## config.mk

```make
export PLATFORM = ihp-sg13g2
export DESIGN_NAME = truth_table_streamer
export DESIGN_NICKNAME = d
export VERILOG_FILES = /design/src/rtl/truth_table_streamer_pkg.sv /design/src/rtl/truth_table_streamer_hex_ascii_enc.sv /design/src/rtl/truth_table_streamer.sv
export SDC_FILE = /design/constraint.sdc
export NUM_CORES = 1
export LEC_CHECK = 0
export CAP_MARGIN = 40
export CORE_MARGIN = 25
export CORE_UTILIZATION = 35
export DETAILED_ROUTE_END_ITERATION = 16
export DONT_BUFFER_PORTS = 1
export SYNTH_ARGS = -nofsm -noshare
export SYNTH_HDL_FRONTEND = slang
export SYNTH_HIERARCHICAL = 1
export SYNTH_SLANG_ARGS = --single-unit
export TNS_END_PERCENT = 20
```

## constraint.sdc

```tcl
create_clock -name clock -period 1.55 [get_ports clock]
set_input_delay 0.2325 -clock clock [delete_from_list [all_inputs] [get_ports clock]]
set_output_delay 0.2325 -clock clock [all_outputs]
set_load 0.1 [all_outputs]
```

## src/rtl/truth_table_streamer_pkg.sv

```systemverilog
// ---------------------------------------------------------------------------
// truth_table_pkg : shared states, ASCII constants and digit-count helper
// Revision: 1.0
// ---------------------------------------------------------------------------
`default_nettype none

package truth_table_pkg;

   typedef enum logic [2:0] {
      ST_IDLE    = 3'd0,
      ST_APPLY   = 3'd1,
      ST_CAPTURE = 3'd2,
      ST_LOAD    = 3'd3,
      ST_DAVL    = 3'd4,
      ST_DAVH    = 3'd5,
      ST_NEXT    = 3'd6,
      ST_DONE    = 3'd7
   } state_t;

   localparam logic [7:0] CHAR_COLON = 8'h3A;
   localparam logic [7:0] CHAR_CR    = 8'h0D;
   localparam logic [7:0] CHAR_LF    = 8'h0A;

   function automatic int hex_digits(input int width);
      return (width + 3) / 4;
   endfunction

endpackage

`default_nettype wire

```

## src/rtl/truth_table_streamer_hex_ascii_enc.sv

```systemverilog
// ---------------------------------------------------------------------------
// hex_ascii_enc : 4-bit nibble to uppercase ASCII hex character
// Revision: 1.0
// ---------------------------------------------------------------------------
`default_nettype none

module hex_ascii_enc (
   input  logic [3:0] nibble,
   output logic [7:0] ascii
);

   always_comb begin
      if (nibble < 4'd10) ascii = 8'h30 + {4'h0, nibble};
      else                ascii = 8'h37 + {4'h0, nibble};
   end

endmodule

`default_nettype wire

```

## src/rtl/truth_table_streamer.sv

```systemverilog
// ---------------------------------------------------------------------------
// truth_table_streamer : exhaustive sweep of a combinational network, one
// ASCII row per vector streamed over the dav_/rfd handshake.
// Option macro ROW_CRLF_EN appends CR LF to every row.
// Revision: 1.0
// ---------------------------------------------------------------------------
`default_nettype none

module truth_table_streamer
   import truth_table_pkg::*;
#(
   parameter int IN_W   = 3,
   parameter int OUT_W  = 4,
   parameter int SETTLE = 1
) (
   input  logic             clock,
   input  logic             reset_,
   input  logic             start,
   output logic [IN_W-1:0]  in_comb,
   input  logic [OUT_W-1:0] out_comb,
   output logic [7:0]       data,
   output logic             dav_,
   input  logic             rfd,
   output logic             busy,
   output logic             done
);

   localparam int c_id      = hex_digits(IN_W);
   localparam int c_od      = hex_digits(OUT_W);
   localparam int c_in_ext  = 4 * c_id;
   localparam int c_out_ext = 4 * c_od;
`ifdef ROW_CRLF_EN
   localparam int c_row_len = c_id + c_od + 3;
`else
   localparam int c_row_len = c_id + c_od + 1;
`endif
   localparam int                 c_idx_w       = $clog2(c_row_len);
   localparam logic [c_idx_w-1:0] c_idx_last    = c_idx_w'(c_row_len - 1);
   localparam logic [3:0]         c_settle_last = 4'(SETTLE - 1);

   state_t                 r_state;
   state_t                 w_state_next;
   logic [IN_W-1:0]        r_in_comb;
   logic [c_out_ext-1:0]   r_row_out;
   logic [c_idx_w-1:0]     r_idx;
   logic [3:0]             r_settle;
   logic [7:0]             r_data;
   logic                   r_dav_n;
   logic                   r_busy;
   logic                   r_done;

   logic [c_in_ext-1:0]    w_in_ext;
   logic [3:0]             w_nibble;
   logic                   w_is_hex;
   logic [7:0]             w_lit;
   logic [7:0]             w_hex_char;
   logic [7:0]             w_char;

   assign w_in_ext = c_in_ext'(r_in_comb);

   // Character select: input digits, colon, output digits, optional CR LF
   always_comb begin
      w_nibble = 4'h0;
      w_is_hex = 1'b1;
      w_lit    = CHAR_COLON;
      for (int k = 0; k < c_id; k++) begin
         if (int'(r_idx) == k) w_nibble = w_in_ext[4*(c_id-1-k) +: 4];
      end
      for (int k = 0; k < c_od; k++) begin
         if (int'(r_idx) == c_id + 1 + k) w_nibble = r_row_out[4*(c_od-1-k) +: 4];
      end
      if (int'(r_idx) == c_id) w_is_hex = 1'b0;
`ifdef ROW_CRLF_EN
      if (int'(r_idx) == c_id + c_od + 1) begin
         w_is_hex = 1'b0;
         w_lit    = CHAR_CR;
      end
      if (int'(r_idx) == c_id + c_od + 2) begin
         w_is_hex = 1'b0;
         w_lit    = CHAR_LF;
      end
`endif
   end

   hex_ascii_enc u_hex_ascii_enc (
      .nibble (w_nibble),
      .ascii  (w_hex_char)
   );

   assign w_char = w_is_hex ? w_hex_char : w_lit;

   always_ff @(posedge clock or negedge reset_) begin
      if (!reset_) r_state <= ST_IDLE;
      else         r_state <= w_state_next;
   end

   always_comb begin
      w_state_next = r_state;
      case (r_state)
         ST_IDLE, ST_DONE: if (start) w_state_next = ST_APPLY;
         ST_APPLY:         if (r_settle == c_settle_last) w_state_next = ST_CAPTURE;
         ST_CAPTURE:       w_state_next = ST_LOAD;
         ST_LOAD:          w_state_next = ST_DAVL;
         // Leave only once dav_ has actually been seen low by the consumer
         ST_DAVL:          if (!rfd && !r_dav_n) w_state_next = ST_DAVH;
         ST_DAVH:          if (rfd) w_state_next = ST_NEXT;
         ST_NEXT: begin
            if (r_idx != c_idx_last) w_state_next = ST_LOAD;
            else if (&r_in_comb)     w_state_next = ST_DONE;
            else                     w_state_next = ST_APPLY;
         end
         default:          w_state_next = ST_IDLE;
      endcase
   end

   always_ff @(posedge clock or negedge reset_) begin
      if (!reset_) begin
         r_in_comb <= '0;
         r_row_out <= '0;
         r_idx     <= '0;
         r_settle  <= '0;
         r_data    <= '0;
         r_dav_n   <= 1'b1;
         r_busy    <= 1'b0;
         r_done    <= 1'b0;
      end else begin
         case (r_state)
            ST_IDLE, ST_DONE: begin
               if (start) begin
                  r_in_comb <= '0;
                  r_settle  <= '0;
                  r_busy    <= 1'b1;
                  r_done    <= 1'b0;
               end
            end
            ST_APPLY:   r_settle <= r_settle + 4'd1;
            ST_CAPTURE: begin
               r_row_out <= c_out_ext'(out_comb);
               r_idx     <= '0;
            end
            ST_LOAD:    r_data <= w_char;
            // dav_ drops one cycle after data settles, rises on the ack
            ST_DAVL:    r_dav_n <= (!rfd && !r_dav_n);
            ST_NEXT: begin
               if (r_idx != c_idx_last) begin
                  r_idx <= r_idx + 1'b1;
               end else if (&r_in_comb) begin
                  r_busy <= 1'b0;
                  r_done <= 1'b1;
               end else begin
                  r_in_comb <= r_in_comb + 1'b1;
                  r_settle  <= '0;
               end
            end
            default: ;
         endcase
      end
   end

   assign in_comb = r_in_comb;
   assign data    = r_data;
   assign dav_    = r_dav_n;
   assign busy    = r_busy;
   assign done    = r_done;

endmodule

`default_nettype wire
```

**Yosys cells after proc, flatten, opt, wreduce, memory -nomap -nowiden**

Index checks and enable logic that the tools add are counted.

- Register bits: 27
- Input port bits: 8
- Output and inout bits: 14

- Add/sub/neg operators: 5
- Magnitude comparators: 1
- Equal/unequal tests: 18
- Mux-type cells: 29
- Reduce and logical (&&, ||, !) cells: 16

Operators by type and width:

| kind | number |
|---|---|
| two-way mux 3 bit | 10 |
| case mux 3 bit (7 select lines) | 1 |
| != test 2 bit (second input constant) | 9 |
| two-way mux 4 bit | 4 |
| two-way mux 8 bit | 2 |
| AND reduction 4 bit | 4 |
| adder 6 x 4 -> 7 bit (first input constant) | 2 |
| equality test 3 bit (second input constant) | 4 |
| case mux 4 bit (3 select lines) | 1 |
| equality test 3 x 2 -> 1 bit (second input constant) | 2 |
| two-way mux 1 bit | 6 |
| case mux 3 bit (2 select lines) | 1 |
| adder 4 x 1 -> 4 bit (second input constant) | 1 |
| equality test 2 bit (second input constant) | 2 |
| logical NOT 4 bit | 1 |
| less-than comparator 4 bit (second input constant) | 1 |
| case mux 1 bit (2 select lines) | 2 |
| case mux 2 bit (2 select lines) | 1 |
| nonzero test 2 bit | 2 |
| adder 3 x 1 -> 3 bit (second input constant) | 1 |
| equality test 3 x 1 -> 1 bit (second input constant) | 1 |
| logical NOT 3 bit | 1 |
| AND reduction 3 bit | 1 |
| nonzero test 3 bit | 1 |
| other kinds (7) | 8 |

**Longest topological paths before layout**

Gate-level depths: netlist of run 1.

- Word-level depth: 6
- Mapped depth: 7

**Modules after synthesis**

The synthesis of run 1 kept the hierarchy.

By module, submodules not included:

| module | times used | cells an instance | area each (um^2) | sequential area each (um^2) |
|---|---|---|---|---|
| truth_table_streamer | 1 | 172 | 2766.6 | 1322.7 |
| hex_ascii_enc | 1 | 13 | 121.6 | 0.0 |

**Least setup slack after synthesis of run 1**

No wires, ideal clock.

- Path kind: register to register
- Start point: register r_in_comb[1], in the netlist in_comb[1]
- End point: register r_data[5], in the netlist data[5]
- Setup time: 0.124 ns
- Data arrival time: 1.103 ns
- Data required time: 1.426 ns
- Slack: 0.322 ns
- Cell stages (with the launch flop): 7
- Path buffers: 1
- Cell sequence: dfrbpq_1 -> nand2b_1 -> a21oi_1 -> o21ai_1 -> buf_1 -> nor3_1 -> a21oi_1

- Word-level cells in the longest chain between the ends: 5
- Elaborated cells between the ends (all ways): 7
- Classes of those cells: add/sub: 2; order compare: 1; mux: 4

Ends and longest elaborated chain:

| what | line | text |
|---|---|---|
| start: declaration | truth_table_streamer.sv:43 | `logic [IN_W-1:0] r_in_comb;` |
| start signal: assignment | truth_table_streamer.sv:151 | `r_in_comb <= r_in_comb + 1'b1;` |
| two-way mux 3 bit * | truth_table_streamer.sv:67 | `if (int'(r_idx) == k) w_nibble = w_in_ext[4*(c_id-1-k) +: 4];` |
| two-way mux 4 bit * | truth_table_streamer.sv:70 | `if (int'(r_idx) == c_id + 1 + k) w_nibble = r_row_out[4*(c_od-1-k) +: 4];` |
| via w_nibble[1] | truth_table_streamer.sv:53 | `logic [3:0] w_nibble;` |
| adder 6 x 4 -> 7 bit (tied with other cells) | truth_table_streamer_hex_ascii_enc.sv:14 | `else ascii = 8'h37 + {4'h0, nibble};` |
| two-way mux 8 bit * | truth_table_streamer_hex_ascii_enc.sv:13 | `if (nibble < 4'd10) ascii = 8'h30 + {4'h0, nibble};` |
| via w_hex_char[5] | truth_table_streamer.sv:56 | `logic [7:0] w_hex_char;` |
| two-way mux 8 bit * | truth_table_streamer.sv:90 | `assign w_char = w_is_hex ? w_hex_char : w_lit;` |
| end signal: assignment | truth_table_streamer.sv:141 | `ST_LOAD: r_data <= w_char;` |
| end: declaration | truth_table_streamer.sv:47 | `logic [7:0] r_data;` |

Mark *: on every way through the listed nets, which the timed path passes. The rest lies on a longest branch.
A chain may end at the register's enable or synchronous reset.

**Worst setup path after layout of run 1**

- Start point: register r_idx[1]
- End point: register r_data[0], in the netlist data[0]

- Word-level cells in the longest chain between the ends: 6
- Elaborated cells between the ends (all ways): 10
- Classes of those cells: add/sub: 2; order compare: 1; eq/ne: 2; mux: 4; reduce/logical: 1

Ends and longest elaborated chain:

| what | line | text |
|---|---|---|
| start: declaration | truth_table_streamer.sv:45 | `logic [c_idx_w-1:0] r_idx;` |
| start signal: assignment | truth_table_streamer.sv:146 | `r_idx <= r_idx + 1'b1;` |
| logical NOT 2 bit | truth_table_streamer.sv:67 |  |
| two-way mux 3 bit | truth_table_streamer.sv:67 |  |
| two-way mux 4 bit * | truth_table_streamer.sv:70 |  |
| via w_nibble[1] | truth_table_streamer.sv:53 |  |
| less-than comparator 4 bit * | truth_table_streamer_hex_ascii_enc.sv:13 |  |
| two-way mux 8 bit * | truth_table_streamer_hex_ascii_enc.sv:13 |  |
| via w_hex_char[0] | truth_table_streamer.sv:56 |  |
| two-way mux 8 bit * | truth_table_streamer.sv:90 |  |

Marked as above.

==> results.yml, run 1 <==
yosys:
  synth_seq_cells: 27
  netlist_instances: 185
  synth-seq-area-share_pct: 45.80
  syn_area_um2: 2889
  syn_avg_cell_area_um2: 15.61
  netlist.top_cell.by_area: "dfrbpq_1"
  yosys_warnings: 4
  yosysTopAreaCellShare_pct: 45.80
  yosysUniqueCellTypes: 30
  synth_area_leaders: "dfrbpq_1 46%, o21ai_1 6.0%, a21oi_1 4.7%, buf_8 4.1%, inv_1 3.8%"
  synth_nets: 193
detailed_routing:
  highest_layer: "Metal4"
  wl_metal2_um: 2308
  dr.pass1.iters: 4
  route.metal3.wl_um: 2208
  wl_per_cell_um: 23.78
  drt-initial-drc-count: 41
  viasPerCell: 6.344
  routed_wl_um: 4565
  route.metal4.wl_um: 48
  antenna_left: 0
  route.detailed.drc: 0
  via_count: 1218
clock_tree:
  clockRootBuffer: "buf_4"
  clk_pin_slew_ps: 50
  tritoncts: "built"
  cts.sinks: 27
  postCtsSetupBuffers: 0
  insertion_delay_ps: 200
  clock_path_buffers: 2
  ctsResizeCount: 0
  numCtsBuffers: 5
  h-tree-depth: 2
  hold_buffers: 0
layout:
  syn_to_final_growth_pct: -0.2512
  n_antenna_cell: 0
  utilization_pct: 36.73
  fin_nets: 201
  design_area_um2: 2881
  drive_above_1_share_pct: 5.729
  layout_common_cells: "27 x dfrbpq_1, 21 x inv_1, 19 x o21ai_1, 15 x nand2_1, 15 x a21oi_1"
  final_common_cell: "dfrbpq_1"
timing:
  drv_fanout: 0
  setup_slack_ps: 301.7
  fmaxAchievable_mhz: 801.1
  worstMarginPinSlew_ps: 441.5
  slew_headroom_pct: 82.39
  min_period_ps: 1248
  finalSetupViolations: 0
  finClkSkew_ps: 3.687
  rsz0062_at_grt: "no"
  min_period_over_period_pct: 80.53
  finalMaxSlewViolations: 0
  tns_ps: 0
  finalHoldViolCount: 0
worst_setup_path:
  rrSetupSlack_ps: 300
  r2r_cells: 7
  worstReg2RegEnd: "data[0]$_DFFE_PN0P_"
  path_depth: 7
  slowest_stage: "o21ai_1"
  critPathKind: "reg -> reg"
  critPathArrivalTime_ps: 1320
  required_ps: 1620
  path_buf_inv: 1
  critPathTopFamily: "compound AO/OA/AOI/OAI gates"
  cp-start-kind: "flip-flop"
  crit_chain: "buf_1 -> nand2b_1 -> a21oi_1 -> o21ai_1 -> xnor2_1 -> nand2_1 -> o21ai_1"
  critPathCaptureType: "flip-flop"
  slowest_delay_ps: 240
  r2r_start: "r_idx[1]$_DFFE_PN0P_"
  crit_top_cell: "o21ai_1"
  worst-path-max-fanout: 8
hold_path:
  worst_hold_path_type: "in -> async"
floorplanning:
  die_h_um: 140.8
  io-pin-count: 22
  die-area_um2: 19840
  num_rows: 23
  die_w_um: 140.8
  tap_cells: 0
  start_util_pct: 36.82
  core-area_um2: 7845
placed_design:
  post_dp_cell_area_um2: 2803
  dp_slack_ps: 343.2
  gp_congestion: 0.4991
  port-buffer-count: 0
  dp_hpwl_um: 3538
global_route:
  grt_max_degree: 28
  antenna_found_initial: 0
  grt_use_total_pct: 3.324
  grt_pass1_wl_um: 7459
  overflow: 0
  grt_pass1_vias: 1222
power:
  p_leak_nw: 318.3
  power_density_nw_per_um2: 1055
  p_total_mw: 3.038
  vdd_drop_max_uv: 10590
run_status:
  status: "finished clean"
job:
  cap_violations: 0
worst max-delay path by stage:
stage	slack, ps	startpoint	to
after floorplan	320	in_comb[1]$_DFFE_PN0P_	data[5]$_DFFE_PN0P_
after global routing	200	r_idx[1]$_DFFE_PN0P_	data[0]$_DFFE_PN0P_
final	300	r_idx[1]$_DFFE_PN0P_	data[0]$_DFFE_PN0P_
after CTS	310	r_idx[1]$_DFFE_PN0P_	data[0]$_DFFE_PN0P_
after detailed placement	340	r_idx[1]$_DFFE_PN0P_	data[0]$_DFFE_PN0P_
after global placement	410	r_idx[1]$_DFFE_PN0P_	data[0]$_DFFE_PN0P_
report_power, final:
part | switching [mW] | internal, mW
Combinational | 0.567 | 0.396
Clock | 0.145 | 0.121
Sequential | 0.484 | 1.32
sequential cells by signal (all words and copies together), names as in the netlist:
signal	count
done	1
dav_	1
data	8
r_row_out	4
r_state	3
in_comb	3
busy	1
r_settle	4
r_idx	2
cell usage after synthesis (all sizes together):
library cell,number
mux2,6
xnor2,1
nor2,6
nor4,2
nand4,4
nor3,8
a22oi,9
o21ai,19
or2,3
and3,3
inv,20
nand2b,8
buf,12
and2,5
nand2,15
or3,1
nor2b,5
a21o,7
tielo,1
nand3,5
nand3b,2
dfrbpq,27
and4,1
a21oi,15
per-stage QoR:
| step | instances | hold WS (ps) |
|---|---|---|
| after floorplan | 185 | 297.4 |
| after detailed placement | 186 | 313.2 |
| after CTS | 192 | 139.1 |
| after global routing | 192 | 126.7 |
| after global placement | 186 | 314.8 |
| final | 192 | 132.5 |
logic make-up after synthesis:
| group | share of synthesized area (%) |
|---|---|
| compound gates | 17.14 |
| xor+xnor | 0.5026 |
| buf+inv | 9.989 |
| flops | 45.80 |
| mux | 3.832 |
| other cells | 0.2513 |
| simple gates | 22.49 |
routing by layer:
| layer | track usage [%] | up-vias |
|---|---|---|
| Metal1 | - | 667 |
| Metal2 | 7.759 | 535 |
| Metal3 | 5.747 | 16 |
| Metal4 | 0 | 0 |
| Metal5 | 0 | - |
final cells by class:
type,instances,area [µm²]
sequential,27,1323
clock inverter,1,5.443
multi-input combinational,125,1270
tie,1,7.258
inverter,20,108.9
fill,517,4964
timing repair buffer,13,94.35
clock buffer,5,72.58
Note: power is estimated with default switching activity, not from simulation.
==> inputs of run 2 (changes only) <==
==> constraint.sdc (replaced) <==
create_clock -name clock -period 1.25 [get_ports clock]
set_input_delay 0.1875 -clock clock [delete_from_list [all_inputs] [get_ports clock]]
set_output_delay 0.1875 -clock clock [all_outputs]
set_load 0.1 [all_outputs]
==> run 2 against run 1 <==
Utilization increased by 1.6 points. Global-route usage increased by 0.051 points. Sequential power about the same. Cell count increased by 7.3%. Die area unchanged. Clock skew decreased by 1.0 ps. Critical path type unchanged.
==> results.yml, run 2 (synthesis gave the netlist of run 1 again) <==
timing:
  worstMarginPinSlew_ps: 448.4
  tns_ps: 0
  min_period_over_period_pct: 88.46
  fmaxAchievable_mhz: 904.4
  slew_headroom_pct: 82.12
  rsz0062_at_grt: "no"
  drv_fanout: 0
  finalMaxSlewViolations: 0
  finalHoldViolCount: 0
  min_period_ps: 1106
  finalSetupViolations: 0
  finClkSkew_ps: 2.670
detailed_routing:
  viasPerCell: 6.131
  wl_per_cell_um: 22.86
  via_count: 1263
  dr.pass1.iters: 4
  routed_wl_um: 4709
  antenna_left: 0
  drt-initial-drc-count: 70
  route.detailed.drc: 0
layout:
  syn_to_final_growth_pct: 4.209
  final_common_cell: "dfrbpq_1"
  layout_common_cells: "26 x dfrbpq_1, 21 x inv_1, 19 x o21ai_1, 15 x nand2_1, 15 x a21oi_1"
  finalNonFillerCells: 206
  multiInputGateArea_um2: 1270
  fillers: 535
  fin_nets: 215
  utilization_pct: 38.37
  largest_register_ff_count: 8
  n_antenna_cell: 0
  regArea_um2: 1325
  drive_above_1_share_pct: 12.62
worst_setup_path:
  critPathArrivalTime_ps: 1190
  crit_chain: "buf_1 -> nand2b_1 -> a21oi_1 -> nor2b_1 -> mux2_2 -> nor3_1 -> a21oi_1"
  critPathCaptureType: "flip-flop"
  cp-start-kind: "flip-flop"
  slowest_stage: "dfrbpq_2"
  critPathKind: "reg -> reg"
  worst-path-max-fanout: 8
  crit_top_cell: "a21oi_1"
  slowest_delay_ps: 220
  required_ps: 1330
global_route:
  antenna_found_initial: 0
  grt_max_degree: 28
  grt_use_total_pct: 3.375
  grt_pass1_vias: 1289
  grt_pass1_wl_um: 7567
  overflow: 0
placed_design:
  dp.cells: 199
  dp_hpwl_um: 3601
  gp_congestion: 0.4979
  port-buffer-count: 0
floorplanning:
  io-pin-count: 22
  start_util_pct: 36.82
  num_rows: 23
  die_h_um: 140.8
  die-area_um2: 19840
  die_w_um: 140.8
  core-area_um2: 7845
  tap_cells: 0
clock_tree:
  clk_pin_slew_ps: 50
  hold_buffers: 0
  h-tree-depth: 2
  clock_path_buffers: 2
  numCtsBuffers: 5
  tritoncts: "built"
  insertion_delay_ps: 200
  cts.sinks: 27
  clockRootBuffer: "buf_4"
power:
  power_switching_mw: 1.515
  p_leak_nw: 307.5
  vdd_drop_max_uv: 8988
  power_density_nw_per_um2: 1292
  seqPwrFrac_pct: 47.3
  p_sw_share_pct: 38.95
  cell_internal_pwr_mw: 2.374
  clkPwrFrac_pct: 8.6
  combinationalPowerShare_pct: 44.1
job:
  cap_violations: 0
run_status:
  status: "finished clean"
hold_path:
  worst_hold_path_type: "in -> async"
run 2: changes by cell type in the layout (fill, tap and decap cells not counted), sizes merged:
cell	change
buf	+14
run 2: power by group through the flow:
stage	combinational (mW)	clock (mW)	sequential, mW
finish	1.71	0.335	1.84
CTS	1.72	0.350	1.84
global route	1.87	0.377	1.88
floorplan	1.11	0	2.16
detailed placement	1.72	0	1.85
global placement	1.70	0	1.85
run 2: final cells by class:
type,instances,share of cell area (%)
timing repair buffer,27,7.354
clock inverter,1,0.1808
sequential,27,44.00
inverter,20,3.617
tie,1,0.2411
multi-input combinational,125,42.19
clock buffer,5,2.411
run 2: final timing paths:
kind	cells past startpoint	slack [ps]	startpoint	end
worst min-delay path	0	90	reset_	r_state[0]$_DFFE_PN0P_
max in group asynchronous	0	1130	reset_	data[4]$_DFFE_PN0P_
worst max register to register	7	140	r_idx[1]$_DFFE_PN0P_	data[1]$_DFFE_PN0P_
worst max-delay path	7	140	r_idx[1]$_DFFE_PN0P_	data[1]$_DFFE_PN0P_
worst min register to register	2	290	data[0]$_DFFE_PN0P_	data[0]$_DFFE_PN0P_
min in group clock	1	110	out_comb[2]	r_row_out[2]$_DFFE_PN0P_
run 2: repair_timing:
| item | CTS | global route |
|---|---|---|
| setup endpoints to repair | 0 | 2 |
| setup buffers | 0 | 1 |
| gates resized for setup | 0 | 1 |
run 2: layer usage:
layer / vias up / track usage, % / routed length [µm] / share of wire (%)
Metal1: 690 / - / - / -
Metal2: 562 / 7.947 / 2429 / 52
Metal3: 11 / 5.782 / 2238 / 48
Metal4: 0 / 0 / 42 / 0.89
Metal5: - / 0 / 0 / 0
run 2: critical path, delay by kind of cell (launching register included):
family	cells	cell delay, ps
muxes	1	200
DFF	1	220
AOI/OAI and AO/OA	2	150
and+or+nand+nor	3	300
buffers and inverters	1	120
run 2: per-stage QoR:
step | setup slack (ps) | total power, mW | cell area (µm²) | hold WS [ps]
6_report | 144.2 | 3.889 | 3010 | 86.01
4_1_cts | 58.10 | 3.910 | 3001 | 89.88
3_5_place_dp | 80.67 | 3.575 | 2923 | 275.6
5_1_grt | 38.02 | 4.127 | 3010 | 78.44
2_1_floorplan | 22.40 | 3.264 | 2889 | 284.5
3_3_place_gp | 149.9 | 3.548 | 2923 | 276.0
